[src/rtl/text_cmd_writer.sv]
// text_cmd_writer: command-side producer for the 8x8 text area.
// Buffers character bytes in a small FIFO, tracks the write cursor with
// wrap-around, and emits a set-cursor word followed by a set-cell word for
// every character, each held for CMD_HOLD command-clock cycles.
// Optional build macro: TEXT_CMD_CTRL_CHARS_EN (LF/CR/BS move the cursor
// instead of being drawn as glyphs).
module text_cmd_writer #(
  parameter int FIFO_DEPTH  = 4,
  parameter int CMD_HOLD    = 2,
  parameter int NUM_COLUMNS = 84,
  parameter int NUM_ROWS    = 64
) (
  input  logic        i_cmd_clk,
  input  logic        i_rst_n,
  input  logic        i_char_valid,
  input  logic [7:0]  i_char,
  output logic        o_char_ready,
  input  logic        i_attr_we,
  input  logic [3:0]  i_attr_fg,
  input  logic [3:0]  i_attr_bg,
  input  logic        i_cursor_we,
  input  logic [5:0]  i_cursor_row,
  input  logic [6:0]  i_cursor_column,
  output logic [31:0] o_cmd_data,
  output logic        o_busy,
  output logic [5:0]  o_cursor_row,
  output logic [6:0]  o_cursor_column
);

  localparam int AW = $clog2(FIFO_DEPTH);
  localparam int HW = $clog2(CMD_HOLD + 1);
  localparam logic [AW:0]   FULL_COUNT = (AW+1)'(FIFO_DEPTH);
  localparam logic [HW-1:0] HOLD_LAST  = HW'(CMD_HOLD);
  localparam logic [HW-1:0] HOLD_ONE   = HW'(1);
  localparam logic [6:0]    LAST_COL   = 7'(NUM_COLUMNS - 1);
  localparam logic [5:0]    LAST_ROW   = 6'(NUM_ROWS - 1);

  typedef enum logic [1:0] {
    IDLE,
    CURSOR,
    CELL
  } state_t;

  typedef struct packed {
    logic [5:0] row;
    logic [6:0] col;
  } cursor_t;

  // Step one cell to the right, wrapping to the next row and then to (0,0).
  function automatic cursor_t advance(input cursor_t c);
    cursor_t n;
    n = c;
    if (c.col == LAST_COL) begin
      n.col = '0;
      n.row = (c.row == LAST_ROW) ? '0 : c.row + 6'd1;
    end else begin
      n.col = c.col + 7'd1;
    end
    return n;
  endfunction

  function automatic logic [31:0] cursor_word(input cursor_t c);
    return {4'b0111, 6'b0, c.row, 9'b0, c.col};
  endfunction

  function automatic logic [31:0] cell_word(input logic [3:0] fg,
                                            input logic [3:0] bg,
                                            input logic [7:0] ch);
    return {4'b1000, 12'b0, fg, bg, ch};
  endfunction

`ifdef TEXT_CMD_CTRL_CHARS_EN
  // Cursor motion for the recognised control codes.
  function automatic cursor_t ctrl_move(input cursor_t c, input logic [7:0] ch);
    cursor_t n;
    n = c;
    case (ch)
      8'h0A: begin
        n.col = '0;
        n.row = (c.row == LAST_ROW) ? '0 : c.row + 6'd1;
      end
      8'h0D: n.col = '0;
      8'h08: if (c.col != '0) n.col = c.col - 7'd1;
      default: ;
    endcase
    return n;
  endfunction
`endif

  // Character FIFO
  logic [7:0]  mem [FIFO_DEPTH];
  logic [AW:0] wr_ptr, rd_ptr, count, count_nxt;
  logic        empty, push, pop;
  logic [7:0]  head;

  // Control state
  state_t        state, state_nxt;
  logic [HW-1:0] cnt;
  cursor_t       cursor, cursor_nxt;
  logic [3:0]    fg, bg;
  logic          idle_pop, last_cell, chain, cursor_wr, head_is_ctrl;

  // In-flight character, latched at pop time
  logic [7:0] fl_char;
  cursor_t    fl_cur;
  logic [3:0] fl_fg, fl_bg;

  assign count     = wr_ptr - rd_ptr;
  assign empty     = (count == '0);
  assign push      = i_char_valid & o_char_ready;
  assign head      = mem[rd_ptr[AW-1:0]];
  assign count_nxt = count + {{AW{1'b0}}, push} - {{AW{1'b0}}, pop};

`ifdef TEXT_CMD_CTRL_CHARS_EN
  logic ctrl_apply;
  assign head_is_ctrl = (head == 8'h0A) || (head == 8'h0D) || (head == 8'h08);
`else
  assign head_is_ctrl = 1'b0;
`endif

  // FIFO storage write
  // NOTE: the storage array has no reset; the pointers alone define which
  // entries are valid, and an unreset array maps onto plain RAM/flops cheaply.
  always_ff @(posedge i_cmd_clk) begin
    if (push) mem[wr_ptr[AW-1:0]] <= i_char;
  end

  // FIFO pointers and registered ready (= not full after this edge)
  // NOTE: all clocked state uses non-blocking assignments so every register
  // samples pre-edge values regardless of statement order.
  always_ff @(posedge i_cmd_clk or negedge i_rst_n) begin
    if (!i_rst_n) begin
      wr_ptr       <= '0;
      rd_ptr       <= '0;
      o_char_ready <= 1'b1;
    end else begin
      if (push) wr_ptr <= wr_ptr + 1'b1;
      if (pop)  rd_ptr <= rd_ptr + 1'b1;
      o_char_ready <= (count_nxt != FULL_COUNT);
    end
  end

  // Pop decisions, next cursor and next FSM state
  // NOTE: every signal gets a default at the top of the block so no path
  // leaves it unassigned, which would otherwise infer a latch.
  always_comb begin
    idle_pop   = (state == IDLE) && !empty;
    last_cell  = (state == CELL) && (cnt == HOLD_LAST);
    chain      = last_cell && !empty && !head_is_ctrl;
    pop        = idle_pop || chain;
    cursor_wr  = i_cursor_we && (i_cursor_column <= LAST_COL);
`ifdef TEXT_CMD_CTRL_CHARS_EN
    ctrl_apply = idle_pop && head_is_ctrl;
`endif

    // Priority: advance, then control-code motion, then an explicit write.
    cursor_nxt = cursor;
    if (last_cell) cursor_nxt = advance(cursor);
`ifdef TEXT_CMD_CTRL_CHARS_EN
    if (ctrl_apply) cursor_nxt = ctrl_move(cursor, head);
`endif
    if (cursor_wr) cursor_nxt = '{row: i_cursor_row, col: i_cursor_column};

    state_nxt = state;
    case (state)
      IDLE:    if (idle_pop && !head_is_ctrl) state_nxt = CURSOR;
      CURSOR:  if (cnt == HOLD_LAST)          state_nxt = CELL;
      CELL:    if (last_cell)                 state_nxt = chain ? CURSOR : IDLE;
      default: state_nxt = IDLE;
    endcase
  end

  // Cursor and attribute registers
  always_ff @(posedge i_cmd_clk or negedge i_rst_n) begin
    if (!i_rst_n) begin
      cursor <= '0;
      fg     <= 4'hF;
      bg     <= 4'h0;
    end else begin
      cursor <= cursor_nxt;
      if (i_attr_we) begin
        fg <= i_attr_fg;
        bg <= i_attr_bg;
      end
    end
  end

  // Command FSM: sequences cursor word then cell word, each CMD_HOLD cycles.
  // Entering CURSOR from IDLE starts at cnt=0, a one-cycle lead-in before
  // the cursor word; chaining from CELL starts at cnt=1 so there is no gap.
  always_ff @(posedge i_cmd_clk or negedge i_rst_n) begin
    if (!i_rst_n) begin
      state      <= IDLE;
      cnt        <= '0;
      o_cmd_data <= '0;
      o_busy     <= 1'b0;
      fl_char    <= '0;
      fl_cur     <= '0;
      fl_fg      <= '0;
      fl_bg      <= '0;
    end else begin
      state  <= state_nxt;
      o_busy <= (count_nxt != '0) || (state_nxt != IDLE);
      case (state)
        IDLE: begin
          if (idle_pop && !head_is_ctrl) begin
            fl_char <= head;
            fl_cur  <= cursor;
            fl_fg   <= fg;
            fl_bg   <= bg;
            cnt     <= '0;
          end
        end
        CURSOR: begin
          if (cnt == '0) begin
            o_cmd_data <= cursor_word(fl_cur);
            cnt        <= HOLD_ONE;
          end else if (cnt == HOLD_LAST) begin
            o_cmd_data <= cell_word(fl_fg, fl_bg, fl_char);
            cnt        <= HOLD_ONE;
          end else begin
            cnt <= cnt + HOLD_ONE;
          end
        end
        CELL: begin
          if (last_cell) begin
            if (chain) begin
              fl_char    <= head;
              fl_cur     <= cursor_nxt;
              fl_fg      <= fg;
              fl_bg      <= bg;
              o_cmd_data <= cursor_word(cursor_nxt);
              cnt        <= HOLD_ONE;
            end else begin
              o_cmd_data <= '0;
              cnt        <= '0;
            end
          end else begin
            cnt <= cnt + HOLD_ONE;
          end
        end
        default: begin
          o_cmd_data <= '0;
          cnt        <= '0;
        end
      endcase
    end
  end

  assign o_cursor_row    = cursor.row;
  assign o_cursor_column = cursor.col;

endmodule

[config.mk]
export PLATFORM = ihp-sg13g2
export DESIGN_NAME = text_cmd_writer
export DESIGN_NICKNAME = d
export VERILOG_FILES = /design/src/rtl/text_cmd_writer.sv
export SDC_FILE = /design/constraint.sdc
export NUM_CORES = 1
export LEC_CHECK = 0
export ABC_CLOCK_PERIOD_IN_PS = 2300
export BUFFER_PORTS_ARGS = -buffer_cell sg13g2_buf_2
export CAP_MARGIN = 0
export CORE_UTILIZATION = 45
export DETAILED_ROUTE_END_ITERATION = 12
export HOLD_SLACK_MARGIN = 0.03
export PLACE_DENSITY_LB_ADDON = 0.08
export SLEW_MARGIN = 20
export SYNTH_ARGS = -nofsm -noshare
export SYNTH_HDL_FRONTEND = slang
export SYNTH_SLANG_ARGS = --single-unit
[constraint.sdc]
create_clock -name i_cmd_clk -period 2.3 [get_ports i_cmd_clk]
set_input_delay 0.115 -clock i_cmd_clk [delete_from_list [all_inputs] [get_ports i_cmd_clk]]
set_output_delay 0.115 -clock i_cmd_clk [all_outputs]
set_load 0.1 [all_outputs]
==> run_results.csv, run 1 <==
group,metric,value,unit
drt,route.metal3.wl,9400,µm
sta,timing_worst_slew_pin_value,0.595,ns
global_routing,overall_track_demand_over_capacity_in_global_routing,0.0817,
logic_synthesis,post_synthesis_xor_xnor_area_fraction,0.0238,
worst_setup_path,worstReg2RegStart,"wr_ptr[1]",
sta,skew,0.00761,ns
die,tapCellCount,0,
sta,setup_violating_endpoint_count_in_the_final_report,0,
drt,drt.antenna.violating_nets,0,
sta,min_period_over_period,0.735,
sta,timing.final.hold_violations,0,
worst_setup_path,start_kind,"register",
final_layout,multi_input_area,4250,µm²
final_layout,design_area,13600,µm²
cts,cts.repair.resized,0,
worst_setup_path,end_kind,"register",
logic_synthesis,synth.distinct_cells,39,
placed_design,placed_area,11500,µm²
global_routing,grt_use_metal2,0.211,
global_routing,number_of_antenna_violations_at_the_first_check_in_global_routing,0,
final_layout,final_nets,778,
drt,route.final.wire_length,21700,µm
logic_synthesis,yosys.cell_count.top_type,"sg13g2_dfrbpq_1",
cts,quantity_of_hold_fixing_buffers_added_after_cts,30,
logic_synthesis,synthMuxAreaShare,0.123,
cts,cts-htree-levels,5,
sta,timing.final.crit_period,1.69,ns
worst_setup_path,regToRegSetupSlack,0.61,ns
drt,drc_errors,0,
worst_setup_path,critical_path_required,2.54,ns
logic_synthesis,synth_sequential_area_ratio,0.526,
global_routing,grt_most_used_layer,"Metal2",
cts,clock_tree_from_tritoncts,"done",
die,die_h,191,µm
final_layout,synthToLayoutAreaGrowth,23.7,%
cts,cts_buffer_depth,3,
drt,routedWlPerCell,28.8,µm
drt,metal4RoutedLength,421,µm
placed_design,buffer_ports.inserted,74,
placed_design,place_inst,663,
worst_setup_path,timing.rr.end,"fl_cur[12]",
logic_synthesis,ys_top_cells_by_count,"118 x sg13g2_dfrbpq_1, 58 x sg13g2_mux2_1, 42 x sg13g2_inv_1",
logic_synthesis,yosys_warning_total,1,
cts,cts_made_buffers,49,
logic_synthesis,synth_top_area_frac,0.526,
worst_setup_path,setup.worst_path.end,"fl_cur[12]",
die,die-area,36600,µm²
power_and_ir_drop,power-per-cell-area,761,nW/µm²
drt,drt_first_pass_iters,4,
global_routing,grt_max_degree,17,
logic_synthesis,combinational_family_with_the_most_area_after_synthesis,"simple AND/OR/NAND/NOR gates",
worst_setup_path,crit_path_max_fanout,8,
worst_hold_path,min_path_type,"in2reg",
placed_design,place_congestion,0.497,
cts,clk_pin_slew_worst_paths,0.02,ns
placed_design,place_hpwl,15700,µm
global_routing,globalRoutemetal3Util,0.125,
sta,slew_violations,0,
drt,vias_per_cell,6.15,
worst_setup_path,critical_path.startpoint,"wr_ptr[1]",
die,start_util,0.466,
sta,fanout_violations,1,
final_layout,n_antenna_cell,0,
global_routing,wire_length_of_the_first_global_routing_pass,34000,µm
run_status,violated_checks,"max-fanout violations",
worst_setup_path,setup.worst_path.class,"reg2reg",
cts,clk-insertion-delay-late,0.37,ns
sta,setup_total_negative_slack,0,ns
flow_run,cap_viol_max_count,0,
logic_synthesis,postSynthRegisterBits,118,
logic_synthesis,post_synth_and_or_nand_nor_area_fraction,0.126,
logic_synthesis,mappedNetlistArea,11000,µm²
die,rows,40,
run_status,status,"finished, violations left",
final_layout,post_route_cells_drive_above_1_share,0.182,
drt,drtIter0Drc,244,
sta,rsz0062_at_grt,"no",
logic_synthesis,dominantRegCellSynth,"sg13g2_dfrbpq_1",
logic_synthesis,synthCells,560,
sta,maxClockFrequency,592,MHz
worst_setup_path,worst-r2r-cell-count,7,
cts,cts_post_setup_buffers_inserted,0,
worst_setup_path,worstPathArrival,1.93,ns
global_routing,first_global_vias,4835,
global_routing,grt.metal4_usage,0,
sta,worst_slew_margin_rel,0.763,
drt,via_count,4623,
global_routing,overflow,0,
drt,metal2_routed_length,11900,µm
cts,clock_sinks,118,
die,die_width,191,µm
final_layout,layout.area.seq,5780,µm²
power_and_ir_drop,p_leak,727,nW
logic_synthesis,synth_top_cells_by_area,"sg13g2_dfrbpq_1 53%, sg13g2_mux2_1 9.6%, sg13g2_o21ai_1 2.9%",
final_layout,layoutNonFillerInstCount,752,
power_and_ir_drop,irDropWorstVdd,13.7,mV
final_layout,fillers,1241,
die,io_pins,81,
cts,cts.root.buffer_cell,"sg13g2_buf_8",
logic_synthesis,biggest_area_consumer_among_synthesized_cells,"sg13g2_dfrbpq_1",
logic_synthesis,synth_compound_area_frac,0.114,
logic_synthesis,synth.avg_cell_area,19.6,µm²
die,core_region_area,23600,µm²
worst min path at each step:
stage,start,end,slack [ns],cells after the start
finish,i_cursor_column[3],o_cursor_column[3],0.06,3
global route,i_cursor_we,o_cursor_column[2],0.06,3
CTS,i_cursor_we,o_cursor_column[2],0.04,3
detailed placement,i_attr_fg[0],fg[0],0.25,2
global placement,i_attr_fg[3],fg[3],0.25,2
floorplan,i_attr_fg[0],fg[0],0.19,1
cells in the final DEF (no fill, tap or decap), drive strengths merged, types with 3 or more instances in the layout:
cell type / netlist / layout
tielo: 1 / 6
mux2: 58 / 58
and3: 3 / 3
a22oi: 26 / 26
nand3b: 5 / 5
and2: 17 / 17
nor3: 19 / 19
nand4: 7 / 7
nand3: 12 / 12
buf: 53 / 169
xnor2: 13 / 13
nor2b: 8 / 8
or2: 5 / 5
tiehi: 1 / 32
a21oi: 32 / 32
dlygate4sd3: 0 / 30
nand2b: 12 / 12
o21ai: 35 / 35
nor2: 14 / 14
a21o: 13 / 13
nor4: 11 / 11
mux4: 8 / 8
nand2: 23 / 23
inv: 42 / 52
a221oi: 13 / 13
xor2: 5 / 5
dfrbpq: 118 / 118
cell families (layout without fill, tap and decap cells):
logic type,count (synthesis),after routing
simple gates,142,142
flops,118,118
mux,66,66
buf+inv,95,251
other cells,2,38
compound gates,119,119
xor+xnor,18,18
report_power, final:
group / switching [W] / total, W / internal, W
sequential: 0.000359 / 0.00432 / 0.00396
clock: 0.000815 / 0.00289 / 0.00207
combinational: 0.00191 / 0.00315 / 0.00123
total: 0.00309 / 0.0104 / 0.00726
layout make-up:
| cell class | count | share of cell area |
|---|---|---|
| clock buffers | 49 | 0.111 |
| inverters | 42 | 0.0168 |
| multi-input cells | 345 | 0.313 |
| repair buffers | 150 | 0.110 |
| clock inverters | 10 | 0.00400 |
| tie cells | 38 | 0.0203 |
| flip-flops and latches | 118 | 0.425 |
registers in the layout, summed over array words and instances (netlist names), 2 cells and up:
name and count:
bg 4, cnt 2, fg 4, fl_bg 4, fl_char 8, fl_cur 13
fl_fg 4, mem 32, o_cmd_data 24, o_cursor_column 7, o_cursor_row 6, rd_ptr 3
state 2, wr_ptr 3
metrics by stage:
stage / utilization / hold slack [ns] / total power, W / setup WS, ns
floorplan: - / 0.187 / 0.00703 / 0.815
global placement: 0.490 / 0.248 / 0.00741 / 0.703
detailed placement: 0.490 / 0.253 / 0.00745 / 0.649
CTS: 0.576 / 0.0363 / 0.0104 / 0.644
global route: 0.576 / 0.0553 / 0.0108 / 0.377
finish: 0.576 / 0.0554 / 0.0104 / 0.609
per-layer routing:
layer | part of all wire | vias to the layer above
Metal1 | - | 2409
Metal2 | 0.55 | 2134
Metal3 | 0.43 | 80
Metal4 | 0.019 | 0
Metal5 | 0 | -
critical path, cell delays in order, from the launching register on:
cell and delay (ns):
sg13g2_dfrbpq_1 0.26, sg13g2_xnor2_1 0.23, sg13g2_nand3_1 0.29, sg13g2_nand2_1 0.23
sg13g2_buf_2 0.18, sg13g2_buf_1 0.19, sg13g2_a221oi_1 0.07, sg13g2_a22oi_1 0.10
(Power assumes the default switching activity.)
==> inputs of run 2 (changes only) <==
- ABC_AREA: default -> 1
- ABC_CLOCK_PERIOD_IN_PS: 2300 -> 1600
- clock period: 2.3 -> 1.6 ns (I/O delays scaled with it)
==> run 2 against run 1 <==
Effect of this change:
- the flow still finishes with violations (max-fanout violations)
- combinational power increased by 40%
- die area decreased by 8.0%
- hold slack improved by 0.040 ns
- routed wire length decreased by 10%
- synthesized cell count increased by 11%
- worst setup slack got worse by 0.48 ns
- critical path type unchanged
- critical endpoint is now fl_cur[6]
- largest cell class unchanged
==> run_results.csv, run 2 <==
group,metric,value,unit
logic_synthesis,biggest_area_consumer_among_synthesized_cells,"sg13g2_dfrbpq_1",
logic_synthesis,mappedNetlistArea,9920,µm²
logic_synthesis,synth.avg_cell_area,16.0,µm²
worst_setup_path,setup.worst_path.class,"reg2reg",
cts,cts_made_buffers,49,
power_and_ir_drop,p_leak,592,nW
worst_setup_path,cp_cell_sequence,"inv_1 > nor2_2 > nand3_1 > nor2b_2 > nand4_1 > nor2_1 > o21ai_1 > o21ai_1 > nand2_1 > a22oi_1",
logic_synthesis,synth_top_area_frac,0.583,
sta,min_period_over_period,0.917,
global_routing,overall_track_demand_over_capacity_in_global_routing,0.0788,
cts,clk-insertion-delay-late,0.36,ns
worst_setup_path,start_kind,"register",
global_routing,grt_max_degree,17,
logic_synthesis,yosys.cell_count.top_type,"sg13g2_nand2_1",
die,rows,38,
placed_design,buffer_ports.inserted,74,
worst_setup_path,end_kind,"register",
cts,clock_sinks,118,
final_layout,design_area,13300,µm²
drt,drc_errors,0,
global_routing,overflow,0,
drt,vias_per_cell,5.54,
drt,via_count,4756,
drt,metal2_routed_length,10400,µm
cts,clk_pin_slew_worst_paths,0.02,ns
global_routing,number_of_antenna_violations_at_the_first_check_in_global_routing,0,
placed_design,place_congestion,0.505,
drt,drtIter0Drc,266,
final_layout,synthToLayoutAreaGrowth,33.8,%
run_status,violated_checks,"max-fanout violations",
logic_synthesis,synth_top_cells_by_area,"sg13g2_dfrbpq_1 58%, sg13g2_nand2_1 9.1%, sg13g2_o21ai_1 6.1%",
sta,timing.final.hold_violations,0,
global_routing,grt_use_metal2,0.195,
die,tapCellCount,0,
power_and_ir_drop,irDropWorstVdd,14.3,mV
cts,cts.root.buffer_cell,"sg13g2_buf_8",
cts,cts-htree-levels,5,
global_routing,first_global_vias,4915,
sta,worst_slew_margin_rel,0.852,
sta,setup_violating_endpoint_count_in_the_final_report,0,
die,die_h,183,µm
sta,maxClockFrequency,681,MHz
final_layout,utilization_after_layout,0.625,
cts,cts_buffer_depth,3,
final_layout,n_antenna_cell,0,
logic_synthesis,dominantRegCellSynth,"sg13g2_dfrbpq_1",
final_layout,layout.cells.most_common,"sg13g2_nand2_1",
sta,timing.final.crit_period,1.47,ns
drt,drt.antenna.violating_nets,0,
placed_design,placed_area,11100,µm²
drt,route.final.wire_length,19400,µm
cts,clock_tree_from_tritoncts,"done",
die,die-area,33700,µm²
logic_synthesis,synth.distinct_cells,26,
final_layout,post_route_cells_drive_above_1_share,0.172,
die,io_pins,81,
power_and_ir_drop,power-per-cell-area,1100,nW/µm²
die,start_util,0.467,
die,core_region_area,21200,µm²
global_routing,grt_most_used_layer,"Metal2",
sta,fanout_violations,1,
global_routing,wire_length_of_the_first_global_routing_pass,30800,µm
die,die_width,183,µm
logic_synthesis,synth_sequential_area_ratio,0.583,
global_routing,grt.metal4_usage,0.000799,
worst_setup_path,worst_path_largest_cell_delay,0.20,ns
global_routing,globalRoutemetal3Util,0.127,
drt,metal4RoutedLength,382,µm
sta,timing_worst_slew_pin_value,0.372,ns
drt,route.metal3.wl,8670,µm
worst_setup_path,crit_path_max_fanout,6,
final_layout,largest_register_ff_count,32,
final_layout,most-common-layout-cells,"124 x sg13g2_nand2_1, 118 x sg13g2_dfrbpq_1, 87 x sg13g2_inv_1, 86 x sg13g2_buf_2, 67 x sg13g2_o21ai_1",
logic_synthesis,synthCells,622,
drt,routedWlPerCell,22.6,µm
worst_setup_path,cp_slowest_cell,"sg13g2_nand4_1",
logic_synthesis,ys_top_cells_by_count,"125 x sg13g2_nand2_1, 118 x sg13g2_dfrbpq_1, 77 x sg13g2_inv_1",
sta,slew_violations,0,
drt,drt_first_pass_iters,4,
placed_design,place_hpwl,14600,µm
logic_synthesis,postSynthRegisterBits,118,
worst_setup_path,critical_path_required,1.82,ns
flow_run,cap_viol_max_count,0,
worst_setup_path,path_common_cell,"sg13g2_o21ai_1",
sta,skew,0.00407,ns
run_status,status,"finished, violations left",
worst_hold_path,min_path_type,"in2reg",
worst_setup_path,worstPathArrival,1.69,ns
final_layout,final_nets,884,
logic_synthesis,yosys_warning_total,1,
## run 2: cell count changes after synthesis, moves of 9 or more
cell | before | now
sg13g2_nand2_1 | 21 | 125
sg13g2_mux2_1 | 58 | 0
sg13g2_inv_1 | 42 | 77
sg13g2_o21ai_1 | 35 | 67
sg13g2_nor2_1 | 14 | 38
sg13g2_nand3_1 | 12 | 35
sg13g2_and2_1 | 16 | 0
sg13g2_nor3_1 | 16 | 3
sg13g2_a21oi_1 | 31 | 40
sg13g2_buf_4 | 9 | 0
sg13g2_nand2b_1 | 10 | 19
## run 2: cells by family after synthesis
logic type,synth area share
simple gates,0.187
compound gates,0.148
flops,0.583
buf+inv,0.0671
xor+xnor,0.0146
other cells,0.00146
## run 2: timing repair
item | in CTS | in global routing
hold endpoints to repair | 63 | 0
setup buffers | 0 | 7
resized for setup | 0 | 6
hold buffers | 36 | 0
setup endpoints to repair | 0 | 37
## run 2: cell type report
cell class                 count  area [µm²]
inverter                      78         426
timing repair buffer         173        1770
multi-input combinational    392        3470
sequential                   118        5780
tie                           38         276
fill                        1098        7960
clock buffer                  49        1500
clock inverter                10        54.4
## run 2: layer usage
metal,part of all wire,vias to the layer above
Metal2,0.53,2139
Metal3,0.45,63
Metal5,0,-
Metal1,-,2554
Metal4,0.020,0
## run 2: worst max-delay path, delay by kind of cell (launching register included)
| family | cells | cell delay, ns |
|---|---|---|
| and+or+nand+nor | 6 | 0.73 |
| buffers and inverters | 1 | 0.06 |
| DFF | 1 | 0.19 |
| AOI/OAI and AO/OA | 3 | 0.35 |
## run 2: path summary, 6_finish.rpt
kind	slack [ns]	to	depth (start not counted)	startpoint
min in group asynchronous	0.38	fg[0]	3	i_rst_n
max in group asynchronous	0.80	o_cursor_column[0]	4	i_rst_n
setup reg to reg	0.13	fl_cur[6]	10	state[1]
hold / removal	0.09	o_cursor_row[1]	4	i_cursor_we
hold reg to reg	0.28	fl_fg[3]	1	fg[3]
setup / recovery	0.13	fl_cur[6]	10	state[1]
## run 2: metrics by stage
stage                     hold slack, ns  worst slack (ns)  instances  total power, W  TNS [ns]
after floorplan                    0.152           0.00526        658         0.00922         0
after global placement             0.213             0.156        756          0.0103         0
after detailed placement           0.218            0.0860        756          0.0104         0
after CTS                         0.0828            0.0699        851          0.0146         0
after global routing               0.104           -0.0347        858          0.0153   -0.0776
final                             0.0949             0.133        858          0.0146         0
## run 2: power by group
part | switching, W | internal [W]
registers | 0.000414 | 0.00565
logic | 0.00301 | 0.00140
clock network | 0.00114 | 0.00297
total | 0.00456 | 0.0100
==> inputs of run 3 (changes only) <==
- ABC_CLOCK_PERIOD_IN_PS: 1600 -> 1300
- clock period: 1.6 -> 1.3 ns (I/O delays scaled with it)
==> run 3 against run 2 <==
Effect of this change:
- the run ends with max-fanout violations, negative setup slack unresolved
- routed wire length rose by 7.1%
- sequential cell count did not move
- global-route usage rose by 0.24 points
- clock power rose by 25%
- first-iteration DRC count rose by 1.9%
- hold slack got worse by 0.019 ns
- critical endpoint is now fl_cur[12]
==> run_results.csv, run 3 (synthesis gave the netlist of run 2 again) <==
group,metric,value,unit
worst_setup_path,crit_path_max_fanout,4,
cts,cts-htree-levels,5,
final_layout,most-common-layout-cells,"109 x sg13g2_dfrbpq_1, 105 x sg13g2_nand2_1, 93 x sg13g2_buf_2, 80 x sg13g2_inv_1, 76 x sg13g2_buf_1",
worst_setup_path,critical_path_required,1.54,ns
run_status,violated_checks,"max-fanout violations, negative setup slack",
drt,drt_first_pass_iters,5,
flow_run,cap_viol_max_count,0,
placed_design,place_hpwl,14900,µm
global_routing,number_of_antenna_violations_at_the_first_check_in_global_routing,0,
sta,min_period_over_period,1.07,
cts,clock_sinks,118,
cts,cts_buffer_depth,3,
drt,metal2_routed_length,11300,µm
power_and_ir_drop,comb_power_share,0.343,
global_routing,overall_track_demand_over_capacity_in_global_routing,0.0812,
drt,via_count,5035,
power_and_ir_drop,p_switching,0.00606,W
sta,timing_worst_slew_pin_value,0.242,ns
sta,slew_violations,0,
final_layout,post_route_cells_drive_above_1_share,0.240,
sta,timing.final.hold_violations,0,
cts,clk-insertion-delay-late,0.36,ns
final_layout,multi_input_area,3590,µm²
global_routing,overflow,0,
placed_design,buffer_ports.inserted,74,
final_layout,layout.cells.most_common,"sg13g2_dfrbpq_1",
worst_setup_path,setup.worst_path.class,"reg2reg",
sta,final.setup.worst_slack,-0.0863,ns
power_and_ir_drop,p_seq_frac,0.388,
global_routing,grt_max_degree,17,
placed_design,place_congestion,0.496,
global_routing,first_global_vias,5100,
global_routing,wire_length_of_the_first_global_routing_pass,32000,µm
cts,cts_made_buffers,49,
final_layout,largest_register_ff_count,32,
drt,routedWlPerCell,22.8,µm
cts,clk_pin_slew_worst_paths,0.02,ns
power_and_ir_drop,total_power,0.0192,W
drt,route.metal3.wl,8930,µm
die,rows,38,
drt,metal4RoutedLength,530,µm
drt,vias_per_cell,5.53,
final_layout,layoutNonFillerInstCount,910,
worst_setup_path,start_kind,"register",
power_and_ir_drop,irDropWorstVdd,22.4,mV
drt,top_layer_used,"Metal4",
drt,drtIter0Drc,271,
power_and_ir_drop,switching_power_share_of_the_total,0.316,
die,tapCellCount,0,
run_status,status,"finished, violations left",
power_and_ir_drop,p_int,0.0131,W
worst_setup_path,end_kind,"register",
die,die-area,33700,µm²
sta,rsz0062_at_grt,"yes",
power_and_ir_drop,clock_power_share,0.268,
final_layout,utilization_after_layout,0.663,
cts,clock_tree_from_tritoncts,"done",
cts,cts.root.buffer_cell,"sg13g2_buf_8",
final_layout,n_antenna_cell,0,
power_and_ir_drop,power-per-cell-area,1360,nW/µm²
die,die_h,183,µm
drt,route.final.wire_length,20800,µm
worst_setup_path,worstPathArrival,1.63,ns
sta,timing.final.crit_period,1.39,ns
sta,fanout_violations,1,
die,start_util,0.467,
power_and_ir_drop,p_leak,565,nW
final_layout,fillers,1031,
final_layout,final_nets,935,
final_layout,synthToLayoutAreaGrowth,41.9,%
drt,drc_errors,0,
worst_hold_path,min_path_type,"in2reg",
die,die_width,183,µm
sta,skew,0.00598,ns
sta,maxClockFrequency,721,MHz
die,core_region_area,21200,µm²
final_layout,layout.area.seq,5800,µm²
sta,setup_violating_endpoint_count_in_the_final_report,21,
placed_design,place_inst,792,
sta,worst_slew_margin_rel,0.904,
drt,drt.antenna.violating_nets,0,
die,io_pins,81,
## run 3: cell types whose count changed in the layout (fill, tap and decap cells not counted), moves of 5 or more
cell / before / now
sg13g2_dfrbpq_2: 0 / 9
sg13g2_dfrbpq_1: 118 / 109
sg13g2_inv_2: 1 / 6
sg13g2_nand2_1: 124 / 105
sg13g2_buf_2: 86 / 93
sg13g2_buf_8: 34 / 41
sg13g2_nor2_2: 3 / 8
sg13g2_nor2_1: 37 / 32
sg13g2_buf_1: 48 / 76
sg13g2_buf_4: 2 / 10
sg13g2_inv_1: 87 / 80
sg13g2_nand2_2: 3 / 22
## run 3: worst paths after layout
path | start | end | slack [ns] | depth (start not counted)
setup / recovery | cnt[1] | fl_cur[12] | -0.09 | 13
hold / removal | i_cursor_we | o_cursor_row[0] | 0.08 | 4
setup reg to reg | cnt[1] | fl_cur[12] | -0.09 | 13
hold reg to reg | rd_ptr[2] | rd_ptr[2] | 0.28 | 1
max in group asynchronous | i_rst_n | o_cmd_data[6] | 0.53 | 4
min in group asynchronous | i_rst_n | fl_char[1] | 0.32 | 2
## run 3: final cells by class
class / instances / area share
clock buffer: 50 / 0.107
sequential: 118 / 0.412
clock inverter: 10 / 0.00387
timing repair buffer: 224 / 0.170
tie: 38 / 0.0196
multi-input combinational: 392 / 0.255
inverter: 78 / 0.0322
## run 3: stage by stage
stage	setup TNS (ns)	area [µm²]	setup WS [ns]	hold WS, ns
after floorplan	-0.537	10200	-0.112	0.137
after global placement	-0.0604	11500	-0.0204	0.196
after detailed placement	-0.363	11500	-0.0666	0.199
after CTS	-0.302	13700	-0.0475	0.0408
after global routing	-5.70	14100	-0.235	0.0776
final	-0.818	14100	-0.0863	0.0760
## run 3: worst max-delay path: stages, from the launching register on
cell,delay [ns]
sg13g2_dfrbpq_2,0.18
sg13g2_inv_2,0.03
sg13g2_nor2_2,0.06
sg13g2_nand3_1,0.16
sg13g2_nor2b_2,0.11
sg13g2_nand4_1,0.11
sg13g2_buf_2,0.12
sg13g2_nor3_2,0.12
sg13g2_nand2_1,0.07
sg13g2_nand2_1,0.04
sg13g2_nand3_1,0.11
sg13g2_nand3_1,0.06
sg13g2_nand2_1,0.05
sg13g2_nand2_1,0.03
## run 3: per-layer routing
layer | vias to the layer above | GRT usage
Metal5 | - | 0
Metal4 | 0 | 0.000666
Metal3 | 107 | 0.128
Metal2 | 2263 | 0.205
Metal1 | 2665 | -
## run 3: power by group through the flow
stage	Sequential [W]	Clock, W	Combinational, W
after floorplan	0.00855	0	0.00282
after global placement	0.00745	0	0.00561
after detailed placement	0.00747	0	0.00574
after CTS	0.00744	0.00519	0.00589
after global routing	0.00755	0.00539	0.00717
final	0.00745	0.00515	0.00658
## run 3: timing repair
action | CTS | global route
hold endpoints to repair | 66 | 0
gates resized for setup | 6 | 59
setup buffers | 4 | 19
hold buffers | 36 | 0
pin swaps | 5 | 22
endpoints found under the setup margin | 25 | 57
